--- src/rtl/gon_pkg.sv ---
// Shared types and default sizing for the GON tag scheduler.
package gon_pkg;

    localparam int GON_ID_SIZE  = 8;
    localparam int GON_NUM_DST  = 6;
    localparam int GON_LEN_BITS = 16;

    typedef enum logic [1:0] {
        IDLE = 2'd0,
        CFG  = 2'd1,
        RUN  = 2'd2,
        DONE = 2'd3
    } gon_sched_state_e;

endpackage

--- src/rtl/gon_tag_scheduler.sv ---
// GON bus sequencer: sweeps per-destination IDs into the multicast controllers,
// then forwards tagged jobs of exactly len source beats onto the shared bus.
module gon_tag_scheduler
    import gon_pkg::*;
#(
    parameter int ID_SIZE  = GON_ID_SIZE,
    parameter int NUM_DST  = GON_NUM_DST,
    parameter int LEN_BITS = GON_LEN_BITS
) (
    input  logic                       clk,
    input  logic                       rst,
    input  logic                       cfg_start,
    input  logic [NUM_DST*ID_SIZE-1:0] cfg_ids,
    output logic [NUM_DST-1:0]         set_id,
    output logic [ID_SIZE-1:0]         id_in,
    input  logic                       job_valid,
    output logic                       job_ready,
    input  logic [ID_SIZE-1:0]         job_tag,
    input  logic [LEN_BITS-1:0]        job_len,
    input  logic                       src_valid,
    output logic                       src_ready,
    output logic                       bus_valid,
    input  logic                       bus_ready,
    output logic [ID_SIZE-1:0]         tag,
    output logic                       busy,
    output logic                       job_done
);

    localparam int                 IDX_W    = (NUM_DST > 1) ? $clog2(NUM_DST) : 1;
    localparam logic [IDX_W-1:0]   IDX_LAST = IDX_W'(NUM_DST - 1);
    localparam logic [NUM_DST-1:0] ONE_HOT0 = NUM_DST'(1);

    gon_sched_state_e           state_r, state_nx;
    logic [IDX_W-1:0]           idx_r, idx_nx;
    logic [LEN_BITS-1:0]        cnt_r, cnt_nx;
    logic [LEN_BITS-1:0]        len_r, len_nx;
    logic [NUM_DST*ID_SIZE-1:0] cfg_lat_r, cfg_lat_nx;
    logic [NUM_DST-1:0]         set_id_r, set_id_nx;
    logic [ID_SIZE-1:0]         id_in_r, id_in_nx;
    logic [ID_SIZE-1:0]         tag_r, tag_nx;
    logic                       job_done_r, job_done_nx;
    logic                       beat_s;

    // The beat gate only opens in RUN, so nothing leaks past the last beat.
    assign beat_s    = (state_r == RUN) && src_valid && bus_ready;
    assign bus_valid = (state_r == RUN) && src_valid;
    assign src_ready = (state_r == RUN) && bus_ready;
    assign job_ready = (state_r == IDLE) && !cfg_start && !rst;
    assign busy      = (state_r != IDLE);
    assign set_id    = set_id_r;
    assign id_in     = id_in_r;
    assign tag       = tag_r;
    assign job_done  = job_done_r;

    // Next-state and next registered-output logic.
    always_comb begin
        state_nx    = state_r;
        idx_nx      = idx_r;
        cnt_nx      = cnt_r;
        len_nx      = len_r;
        cfg_lat_nx  = cfg_lat_r;
        set_id_nx   = '0;
        id_in_nx    = '0;
        tag_nx      = tag_r;
        job_done_nx = 1'b0;
        case (state_r)
            IDLE: begin
                if (cfg_start) begin
                    state_nx   = CFG;
                    cfg_lat_nx = cfg_ids;
                    idx_nx     = '0;
                    set_id_nx  = ONE_HOT0;
                    id_in_nx   = cfg_ids[0 +: ID_SIZE];
                end else if (job_valid) begin
                    tag_nx = job_tag;
                    len_nx = job_len;
                    cnt_nx = '0;
                    if (job_len == '0) begin
                        state_nx    = DONE;
                        job_done_nx = 1'b1;
                    end else begin
                        state_nx = RUN;
                    end
                end else begin
                    state_nx = IDLE;
                end
            end
            CFG: begin
                if (idx_r == IDX_LAST) begin
                    state_nx = IDLE;
                end else begin
                    idx_nx    = idx_r + IDX_W'(1);
                    set_id_nx = ONE_HOT0 << idx_nx;
                    id_in_nx  = cfg_lat_r[idx_nx*ID_SIZE +: ID_SIZE];
                end
            end
            RUN: begin
                // Compare before increment so a full-scale length never wraps cnt.
                if (beat_s) begin
                    if (cnt_r == len_r - LEN_BITS'(1)) begin
                        state_nx    = DONE;
                        job_done_nx = 1'b1;
                    end else begin
                        cnt_nx = cnt_r + LEN_BITS'(1);
                    end
                end else begin
                    cnt_nx = cnt_r;
                end
            end
            DONE: begin
                state_nx = IDLE;
            end
            default: begin
                state_nx = IDLE;
            end
        endcase
    end

    // State and registered-output update.
    always_ff @(posedge clk or posedge rst) begin
        if (rst) begin
            state_r    <= IDLE;
            idx_r      <= '0;
            cnt_r      <= '0;
            len_r      <= '0;
            cfg_lat_r  <= '0;
            set_id_r   <= '0;
            id_in_r    <= '0;
            tag_r      <= '0;
            job_done_r <= 1'b0;
        end else begin
            state_r    <= state_nx;
            idx_r      <= idx_nx;
            cnt_r      <= cnt_nx;
            len_r      <= len_nx;
            cfg_lat_r  <= cfg_lat_nx;
            set_id_r   <= set_id_nx;
            id_in_r    <= id_in_nx;
            tag_r      <= tag_nx;
            job_done_r <= job_done_nx;
        end
    end

endmodule

--- config.mk ---
export PLATFORM = asap7
export DESIGN_NAME = gon_tag_scheduler
export DESIGN_NICKNAME = d
export VERILOG_FILES = /design/src/rtl/gon_pkg.sv /design/src/rtl/gon_tag_scheduler.sv
export SDC_FILE = /design/constraint.sdc
export NUM_CORES = 1
export LEC_CHECK = 0
export BUFFER_PORTS_ARGS = -buffer_cell BUFx2_ASAP7_75t_R
export CORE_ASPECT_RATIO = 0.6
export CORE_MARGIN = 1
export CORE_UTILIZATION = 60
export CORNER = TC
export CTS_CLUSTER_SIZE = 24
export DETAILED_ROUTE_END_ITERATION = 10
export GPL_TIMING_DRIVEN = 0
export PLACE_DENSITY_LB_ADDON = 0.05
export SYNTH_ARGS = -nofsm -noshare
export SYNTH_HDL_FRONTEND = slang
export SYNTH_SLANG_ARGS = --single-unit
--- constraint.sdc ---
# times in ps, capacitances in fF
create_clock -name clk -period 1045 [get_ports clk]
set_clock_uncertainty 15 [all_clocks]
set_input_delay 104.5 -clock clk [delete_from_list [all_inputs] [get_ports clk]]
set_output_delay 104.5 -clock clk [all_outputs]
set_load 1 [all_outputs]
# == Word level (Yosys, flattened, before mapping) ==
# Cells that the tools add are included.
# word_totals
input_bits,78
register_bits,108
wordCells,72
# op_classes
n_shift,2
n_mux,27
add_sub_neg,3
bitwise_logic,1
reduce_logical,17
n_eq_ne,13
# op_table
cell,count
16-bit 2-to-1 mux,4
48-bit by 7-bit variable part select with 8-bit output,1
16-bit one-hot mux with 2 select lines,1
"16-bit by 1-bit adder with 16-bit output, second input constant",1
16-bit == test,1
16-bit zero test,1
8-bit 2-to-1 mux,2
8-bit one-hot mux with 2 select lines,1
"16-bit by 1-bit subtractor with 16-bit output, second input constant",1
"2-bit != test, second input constant",7
6-bit one-hot mux with 2 select lines,1
2-bit 2-to-1 mux,5
3-bit AND reduction,3
2-bit one-hot mux with 4 select lines,1
1-bit 2-to-1 mux,7
3-bit 2-to-1 mux,2
6-bit 2-to-1 mux,1
3-bit one-hot mux with 2 select lines,1
2-bit nonzero test,3
"1-bit by 3-bit left shift with 6-bit output, first input constant",1
1-bit logical AND,5
5-bit AND reduction,1
"2-bit == test, second input constant",2
"3-bit by 1-bit adder with 3-bit output, second input constant",1
8 further kinds,9

# == Longest topological paths before layout ==
# Gate-level depths: netlist (run 1).
# depth
depth_word,5
depth_mapped,10

# == Worst setup path after synthesis (run 1) ==
# OpenSTA, ideal clock, no wires.
# synth_timing
path_kind,flip-flop to flip-flop
from,register len_r[1]
to,register cnt_r[0]
period_less_slack_ps,451.2
arrival_ps,408.3
path_stages_with_launch,11
setup_slack_ps,593.8
setup_time_ps,27.9
path_cell_list,DFFASRHQNx1 AND4x1 BUFx2 AND3x1 XNOR2x2 OR4x1 OR5x1 OR5x1 OA211x2 BUFx6f OAI21x1
# synth_via
elab_chain_len,4
# synth_rtl
item,line_no,rtl
from (decl),gon_tag_scheduler.sv:36,"logic [LEN_BITS-1:0] len_r, len_nx;"
from (signal assigned),gon_tag_scheduler.sv:135,len_r <= len_nx;
16-bit by 1-bit subtractor with 16-bit output,gon_tag_scheduler.sv:100,if (cnt_r == len_r - LEN_BITS'(1)) begin
16-bit == test,gon_tag_scheduler.sv:100,
2-bit != test (no line),n/a,
5-bit AND reduction (no line),n/a,
to (signal assigned),gon_tag_scheduler.sv:134,cnt_r <= cnt_nx;
to (decl),gon_tag_scheduler.sv:35,"logic [LEN_BITS-1:0] cnt_r, cnt_nx;"
# No other way between the ends.
# A chain may end at the register's enable or synchronous reset.

# == Final worst setup path (run 1) ==
# layout_timing
from,register len_r[2]
to,register cnt_r[2]
# The elaborated chain is that of the path after synthesis.

==> results of run 1 <==
-- flip-flops by register name (all words and copies together), names as in the netlist --
name,count
state_r,2
cnt_r,16
cfg_lat_r,48
id_in,8
len_r,16
job_done,1
set_id,6
tag,8
idx_r,3
-- kinds of logic after synthesis --
group           count (synthesis)  synth area share, %
buf+inv                       100                 6.22
other cells                     1               0.0486
flops                         108                 45.5
xor+xnor                       16                 2.85
simple gates                  232                 24.5
compound gates                173                 20.9
-- power groups by stage --
stage	registers (W)	logic [W]	clock network (W)
2_1_floorplan	0.000233	0.000264	0
3_3_place_gp	0.000241	0.000309	0
3_5_place_dp	0.000241	0.000315	0
4_1_cts	0.000237	0.000316	0.0000692
5_1_grt	0.000241	0.000332	0.0000719
6_report	0.000238	0.000319	0.0000691
-- placed cells by master, fill, tap and decap left out, types with 2 or more instances in the layout --
cell	synthesis	routed
OR4x1	13	13
BUFx4	0	9
AND4x1	15	15
NAND3x1	3	3
INVx3	0	2
AO32x1	14	14
AND2x2	21	21
OA21x2	81	81
NOR2x1	9	9
BUFx2	35	139
BUFx6f	2	2
AND5x1	5	5
NOR3x1	8	8
OR5x1	6	6
INVx5	0	2
BUFx24	0	2
DFFASRHQNx1	108	108
NAND2x1	79	79
TIEHIx1	1	108
AND3x1	23	23
AO21x1	32	32
XNOR2x2	12	12
OA211x2	9	9
AOI211x1	2	2
OAI22x1	4	4
AOI21x1	8	8
OR3x1	24	24
OA222x2	2	2
OR2x2	23	23
INVx1	63	62
OAI21x1	10	10
XOR2x2	4	4
AO221x1	9	9
-- final cells by class --
cell class              instances  area share [%]
well taps                      68            1.85
inverters                      63            2.60
flip-flops and latches        108            38.2
clock inverters                 6           0.830
repair buffers                106            7.89
tie cells                     108            4.41
clock buffers                  10            1.02
multi-input cells             421            40.6
plain buffers                  37            2.65
-- metrics by stage --
step,setup slack [ps],total power (W)
after global placement,543,0.000550
after global routing,551,0.000645
after CTS,563,0.000623
final,560,0.000626
after floorplan,594,0.000497
after detailed placement,572,0.000556
-- routing by layer --
| metal | share of wire [%] | routed length [um] |
|---|---|---|
| M2 | 38 | 796 |
| M4 | 20 | 413 |
| M3 | 39 | 816 |
| M6 | 0 | 0 |
| M5 | 2.1 | 43 |
| M7 | 0 | 0 |
-- critical path: cells and delay by family, from the launching register on --
family	cells	cell delay, ps
flip-flops	1	85
AO/OA/AOI/OAI	2	73
AND/OR/NAND/NOR	5	208
buffers and inverters	2	58
XOR/XNOR	1	36
-- final timing paths --
kind,start,endpoint,slack [ps],cells after the start
setup / recovery,len_r[2],cnt_r[2],560,10
hold / removal,rst,set_id[0],32,2
setup reg to reg,len_r[2],cnt_r[2],560,10
hold reg to reg,cfg_lat_r[36],cfg_lat_r[36],54,2
max in group asynchronous,rst,len_r[14],846,4
min in group clk,cfg_ids[11],cfg_lat_r[11],33,2
==> flow_summary.toml, run 1 <==
[timing]
final_period_minus_worst_setup_slack_ps = 485
final-hold-violation-count = 0
fin_hold_ws_ps = 32.4
max_freq_ghz = 2.06
final.setup.tns_ps = 0
maxSlewHeadroom_pct = 74.8
max_slew.worst_pin.slew_ps = 80.7
min_period_over_period_pct = 46.4
slew_limit_fails = 0
rsz_0062_raised_after_global_routing = "no"
setup-violations-final = 0

[layout]
layout.cells.non_filler = 927
finalCoreUtilization_pct = 74.0
post-route-cell-area_um2 = 107
drive_gt1_share_pct = 36.8
filler_cell_count = 772
antenna-diode-count = 0
nets = 932
layout.area.seq_um2 = 40.9
combined_area_of_the_multi_input_logic_cells_um2 = 43.5
layout-area-overhead-vs-synth_pct = 19.0

[routing]
route.detailed.drc = 0
antenna_left = 0
wirelength_um = 2070
vias = 7069
drtPass1Iterations = 4
via_count_normalized_by_instance_count = 7.63
initialDrtViolationCount = 229
post_drt_wl_per_cell_um = 2.23

[setup_path]
start_kind = "flop"
signal_arrival_time_at_the_worst_endpoint_ps = 533
cp_cell_sequence = "AND4x1 > BUFx2 > AND3x1 > XNOR2x2 > OR4x1 > OR5x1 > OR5x1 > OA211x2 > BUFx6f > AO32x1"
endpoint_kind = "flop"
worstSetupPathType = "flop to flop"
timing.critical_path.fanout_max = 10
worst_path_largest_cell_delay_ps = 85
slowest_stage = "DFFASRHQNx1"
cp_data_required_time_ps = 1093
timing.critical_path.mode_cell = "OR5x1"

[cts]
clock_tree_from_tritoncts = "done"
max-clock-path-buffers = 2
cts_hold_repair.buffers = 0
cts_inserted_buffers = 9
cts_setup_buffers = 0
clock_sink_count = 108
worst_setup_hold_path_clk_slew_ps = 34
ctsResizeCount = 0
clk_root_buffer_cell = "BUFx4"
cts.htree.levels = 3
worst_skew_pair.late_latency_ps = 71

[placed_design]
placed_insts = 911
io_buffers = 104
placer_congestion_estimate = 0.599
placement.cell_area_um2 = 105
dp.final_hpwl_um = 1630

[power_and_ir_drop]
relative_contribution_of_the_clock_network_to_total_power_pct = 11.0
power.ir.vdd_worst_mv = 2.13
combPwrFrac_pct = 50.9
leakage_nw = 73.6
seqPwrFrac_pct = 38.1
netSwitchingFraction_pct = 39.5
internal_power_w = 0.000379
pwr_density_cell_nw_per_um2 = 5840
power.switching_w = 0.000247

[yosys]
post_synth_inst_count = 630
post_synth_main_area_contributors = "DFFASRHQNx1 45%, OA21x2 9.2%, NAND2x1 7.7%"
synth_top_cell_by_area = "DFFASRHQNx1"
synthMostInstantiatedCell = "DFFASRHQNx1"
synthTopCellsByCount = "108 x DFFASRHQNx1, 81 x OA21x2, 79 x NAND2x1"
number_of_warning_messages_in_the_yosys_log = 1
yosys_register_bits = 108
synth.yosys.seq_area_share_pct = 45.5
syn_area_um2 = 90.0
synthesis.area_per_instance_um2 = 0.143
netlist-cell-type-count = 34
synth_top_flop_cell = "DFFASRHQNx1"
synth_largest_type_area_fraction_pct = 45.5
postSynth.asyncResetShare_pct = 100

[global_route]
grt_max_degree = 44
grt_overflow_total = 0
m3_usage_pct = 19.2
track_usage_pct = 12.2
busiest_layer = "M2"
vias_in_the_first_global_route = 6335
grt.m2_usage_pct = 33.3
grt_first_pass_wirelength_um = 3250
use_m4_pct = 6.67

[floorplan]
die_area_um2 = 205
starting_density_pct = 62.2
rows = 34
core_region_area_um2 = 145
die-width_um = 17.8
chipHeight_um = 11.5
pin_count = 105

[hold_path]
holdCritPathClass = "input pin to asynchronous set/reset pin"

[run_status]
run_status = "completed"

[job]
max_cap_viol = 0
(Power assumes the default switching activity.)
==> run 2: changes to the inputs <==
--- a/config.mk
+++ b/config.mk
@@ -8,7 +8,7 @@
 export BUFFER_PORTS_ARGS = -buffer_cell BUFx2_ASAP7_75t_R
 export CORE_ASPECT_RATIO = 0.6
 export CORE_MARGIN = 1
-export CORE_UTILIZATION = 60
+export CORE_UTILIZATION = 52
 export CORNER = TC
 export CTS_CLUSTER_SIZE = 24
 export DETAILED_ROUTE_END_ITERATION = 10
==> constraint.sdc (replaced) <==
# times in ps, capacitances in fF
create_clock -name clk -period 435 [get_ports clk]
set_clock_uncertainty 15 [all_clocks]
set_input_delay 43.5 -clock clk [delete_from_list [all_inputs] [get_ports clk]]
set_output_delay 43.5 -clock clk [all_outputs]
set_load 1 [all_outputs]
==> flow_summary.toml, run 2 (synthesis results as in run 1) <==
[run_status]
run_status = "complete, but fails checks"
failed_checks = "negative setup slack"

[placed_design]
io_buffers = 104
placer_congestion_estimate = 0.593
dp.final_hpwl_um = 1670
placed_insts = 917

[timing]
rsz_0062_raised_after_global_routing = "yes"
final-hold-violation-count = 0
final.setup.tns_ps = -25.7
setup-violations-final = 5
slew_limit_fails = 0
maxSlewHeadroom_pct = 68.6
max_slew.worst_pin.slew_ps = 101
min_period_over_period_pct = 101
setup_slack_ps = -6.22
final_period_minus_worst_setup_slack_ps = 441
max_freq_ghz = 2.27

[layout]
largest_register = "cfg_lat_r"
filler_cell_count = 886
top_regs = "cfg_lat_r x48, cnt_r x16, len_r x16"
layout.area.seq_um2 = 40.9
max_ffs_per_register = 48
mostFrequentLayoutCell = "BUFx2"
nets = 1083
layout-area-overhead-vs-synth_pct = 31.4
drive_gt1_share_pct = 46.4
antenna-diode-count = 0
combined_area_of_the_multi_input_logic_cells_um2 = 43.5
layout.cells.non_filler = 1082
final_cell_mix = "269 x BUFx2, 108 x DFFASRHQNx1, 108 x TIEHIx1"

[floorplan]
die-width_um = 19.0
chipHeight_um = 12.2
pin_count = 105
starting_density_pct = 53.2
die_area_um2 = 232
core_region_area_um2 = 169
rows = 37

[setup_path]
worstSetupPathType = "flop to flop"
endpoint_kind = "flop"
timing.critical_path.fanout_max = 5
reg2reg_depth = 9
cp_data_required_time_ps = 483
signal_arrival_time_at_the_worst_endpoint_ps = 489
start_kind = "flop"

[routing]
vias = 7658
initialDrtViolationCount = 225
wirelength_um = 2280
post_drt_wl_per_cell_um = 2.10
antenna_left = 0
via_count_normalized_by_instance_count = 7.08
route.detailed.drc = 0
drtPass1Iterations = 4

[cts]
clock_sink_count = 108
max-clock-path-buffers = 2
cts.htree.levels = 3
clock_tree_from_tritoncts = "done"
clk_root_buffer_cell = "BUFx4"
worst_skew_pair.late_latency_ps = 69
worst_setup_hold_path_clk_slew_ps = 32
cts_inserted_buffers = 9

[power_and_ir_drop]
power_w = 0.00155
power.switching_w = 0.000594
relative_contribution_of_the_clock_network_to_total_power_pct = 10.0
seqPwrFrac_pct = 36.1
leakage_nw = 85.8
pwr_density_cell_nw_per_um2 = 13100
combPwrFrac_pct = 53.9
internal_power_w = 0.000954
power.ir.vdd_worst_mv = 3.67
netSwitchingFraction_pct = 38.4

[hold_path]
holdCritPathClass = "input pin to flop"
hold-path-cell-count = 3

[global_route]
grt_overflow_total = 0
grt_max_degree = 46
track_usage_pct = 12.2
grt_first_pass_wirelength_um = 3590
vias_in_the_first_global_route = 7120

[job]
max_cap_viol = 0
[run 2: cell types whose count changed in the layout (fill, tap and decap cells not counted), moves of 2 or more]
cell | previous run | this run
BUFx10 | 0 | 2
BUFx2 | 139 | 269
BUFx3 | 0 | 18
BUFx6f | 2 | 5
[run 2: area by class of cell]
cell class	instances	area share (%)
sequential	108	34.6
clock inverter	3	0.209
clock buffer	11	1.12
tie	108	3.99
multi-input combinational	421	36.8
inverter	63	2.35
tap	74	1.82
buffer	36	2.40
timing repair buffer	258	16.8
[run 2: power by group through the flow]
| stage | clock network (W) | registers, W | logic (W) |
|---|---|---|---|
| 4_1_cts | 0.000158 | 0.000559 | 0.000824 |
| 3_3_place_gp | 0 | 0.000579 | 0.000747 |
| 2_1_floorplan | 0 | 0.000561 | 0.000634 |
| 5_1_grt | 0.000165 | 0.000567 | 0.000871 |
| 6_report | 0.000156 | 0.000558 | 0.000834 |
| 3_5_place_dp | 0 | 0.000579 | 0.000761 |
[run 2: through the flow]
step	hold slack (ps)	util (%)	cell area (um^2)	worst slack, ps
after floorplan	35.1	-	94.8	5.11
after global placement	54.5	61.7	105	-12.7
after detailed placement	52.9	62.2	105	-15.4
after CTS	4.63	69.8	118	-2.73
after global routing	3.96	69.9	118	-8.48
final	6.56	69.9	118	-6.22
[run 2: final timing paths]
check,from,endpoint,slack (ps)
setup / recovery,len_r[3],cnt_r[2],-6
hold / removal,cfg_start,state_r[1],7
setup reg to reg,len_r[3],cnt_r[2],-6
hold reg to reg,cfg_lat_r[36],cfg_lat_r[36],55
max in group asynchronous,rst,cnt_r[13],269
min in group asynchronous,rst,tag[0],7
[run 2: timing repair]
action                                 CTS  global route
setup endpoints to repair               13            13
gates cloned                             1             0
hold buffers                           132             0
setup buffers                           18             1
resized for setup                        3             5
pin swaps                                6             0
endpoints found under the hold margin  108             0
[run 2: critical path, cell delays in order (launching register included)]
cell and delay, ps:
DFFASRHQNx1 77, AND5x2 55, AND3x1 29, AND4x2 41, NOR3x1 18, OR5x1 53
OR5x1 44, OA211x2 44, BUFx6f 23, AO32x1 32
[run 2: layer usage]
metal / vias to the layer above / routed length (um) / track usage [%]
M2: 4163 / 878 / 31.6
M7: - / 0 / 0
M4: 64 / 377 / 5.25
M3: 602 / 964 / 21.2
M1: 2826 / - / -
M6: 0 / 0 / 0
M5: 3 / 56 / 2.29
==> run 3: changes to the inputs <==
--- a/config.mk
+++ b/config.mk
@@ -8,7 +8,7 @@
 export BUFFER_PORTS_ARGS = -buffer_cell BUFx2_ASAP7_75t_R
 export CORE_ASPECT_RATIO = 0.6
 export CORE_MARGIN = 1
-export CORE_UTILIZATION = 52
+export CORE_UTILIZATION = 45
 export CORNER = TC
 export CTS_CLUSTER_SIZE = 24
 export DETAILED_ROUTE_END_ITERATION = 10
==> flow_summary.toml, run 3 (synthesis results as in run 1) <==
[layout]
max_ffs_per_register = 48
top_regs = "cfg_lat_r x48, cnt_r x16, len_r x16"
layout-area-overhead-vs-synth_pct = 32.2
nets = 1084
finalCoreUtilization_pct = 60.6
largest_register = "cfg_lat_r"
post-route-cell-area_um2 = 119
antenna-diode-count = 0
mostFrequentLayoutCell = "BUFx2"
final_cell_mix = "269 x BUFx2, 108 x DFFASRHQNx1, 108 x TIEHIx1"
drive_gt1_share_pct = 46.7

[timing]
setup-violations-final = 8
final-hold-violation-count = 0
final_period_minus_worst_setup_slack_ps = 444
maxSlewHeadroom_pct = 72.0
max_freq_ghz = 2.25
min_period_over_period_pct = 102
setup_slack_ps = -8.57
slew_limit_fails = 0
rsz_0062_raised_after_global_routing = "yes"
max_slew.worst_pin.slew_ps = 89.6

[global_route]
grt_overflow_total = 0
track_usage_pct = 10.9
grt_max_degree = 48
grt_first_pass_wirelength_um = 3590
vias_in_the_first_global_route = 6981

[setup_path]
ff2ff_setup_slack_ps = -9
start_kind = "flop"
worstSetupPathType = "flop to flop"
cp_data_required_time_ps = 485
timing.critical_path.fanout_max = 7
signal_arrival_time_at_the_worst_endpoint_ps = 494
endpoint_kind = "flop"

[power_and_ir_drop]
pwr_density_cell_nw_per_um2 = 13100
power.switching_w = 0.000601
seqPwrFrac_pct = 36.0
internal_power_w = 0.000959
leakage_nw = 86.3
combPwrFrac_pct = 53.2
relative_contribution_of_the_clock_network_to_total_power_pct = 10.8
power.ir.vdd_worst_mv = 4.76
netSwitchingFraction_pct = 38.5

[floorplan]
die-width_um = 20.3
pin_count = 105
core_region_area_um2 = 197
rows = 40
die_area_um2 = 263
starting_density_pct = 45.8
chipHeight_um = 13.0

[routing]
initialDrtViolationCount = 163
post_drt_wl_per_cell_um = 2.15
route.m4.wl_um = 337
via_count_normalized_by_instance_count = 7.06
vias = 7700
antenna_left = 0
wirelength_um = 2350
drtPass1Iterations = 4
wirelength_m2_um = 1030
route.detailed.drc = 0
m3WireLength_um = 944

[cts]
cts.htree.levels = 3
clk_root_buffer_cell = "BUFx4"
worst_skew_pair.late_latency_ps = 70
clock_tree_from_tritoncts = "done"
clock_sink_count = 108
worst_setup_hold_path_clk_slew_ps = 33
max-clock-path-buffers = 2
cts_inserted_buffers = 9

[placed_design]
placer_congestion_estimate = 0.588
placement.cell_area_um2 = 106
dp.final_hpwl_um = 1740
io_buffers = 104

[hold_path]
holdCritPathClass = "input pin to flop"

[run_status]
failed_checks = "negative setup slack"
run_status = "complete, but fails checks"

[job]
max_cap_viol = 0
run 3: power by group through the flow:
stage	logic [W]	registers, W	clock network, W
2_1_floorplan	0.000634	0.000561	0
3_3_place_gp	0.000750	0.000582	0
3_5_place_dp	0.000759	0.000580	0
4_1_cts	0.000799	0.000563	0.000171
5_1_grt	0.000868	0.000570	0.000179
6_report	0.000829	0.000561	0.000169
run 3: cell type report:
class                      count  area [um^2]
multi-input combinational    421         43.6
fill                        1112         77.5
buffer                        36         2.84
timing repair buffer         259         19.9
sequential                   108         40.9
clock buffer                  11         1.33
tie                          108         4.72
inverter                      63         2.78
clock inverter                 5        0.510
tap                           80         2.33
run 3: worst max-delay path, cell delays in order, from the launching register on:
cell         delay [ps]
DFFASRHQNx1          78
AND5x2               58
AND3x1               29
AND4x2               41
NOR3x1               18
OR5x1                51
OR5x1                47
OA211x2              45
BUFx6f               22
AO32x1               31
run 3: worst paths after layout:
path                               startpoint            end  cells after the start
worst max-delay path                 len_r[3]       cnt_r[1]                      9
max in group asynchronous                 rst       len_r[4]                      6
worst max register to register       len_r[3]       cnt_r[1]                      9
min in group asynchronous                 rst      set_id[1]                      4
worst min-delay path                cfg_start     state_r[1]                      3
worst min register to register  cfg_lat_r[46]  cfg_lat_r[46]                      2
run 3: timing repair:
item | 4_1_cts | 5_1_grt
cloned | 0 | 2
setup endpoints to repair | 12 | 13
setup buffers | 8 | 12
pin swaps | 2 | 3
endpoints found under the hold margin | 107 | 0
gates resized for setup | 2 | 10
hold buffers | 132 | 0
run 3: per-layer routing:
metal | part of all wire (%) | up-vias | global-route usage (%)
M7 | 0 | - | 0
M6 | 0 | 0 | 0
M5 | 1.8 | 2 | 1.82
M4 | 14 | 61 | 4.24
M3 | 40 | 607 | 17.9
M2 | 44 | 4201 | 30.1
M1 | - | 2829 | -
run 3: metrics by stage:
| stage | setup TNS [ps] | hold WS [ps] | setup WS [ps] | power, W | instances |
|---|---|---|---|---|---|
| floorplan | 0 | 35.1 | 5.11 | 0.00120 | 737 |
| global placement | -1551 | 55.0 | -22.4 | 0.00133 | 921 |
| detailed placement | -208 | 54.0 | -22.6 | 0.00134 | 923 |
| CTS | -127 | 2.86 | -16.3 | 0.00153 | 1079 |
| global route | -144 | 1.54 | -17.2 | 0.00162 | 1091 |
| finish | -54.0 | 4.48 | -8.57 | 0.00156 | 1091 |
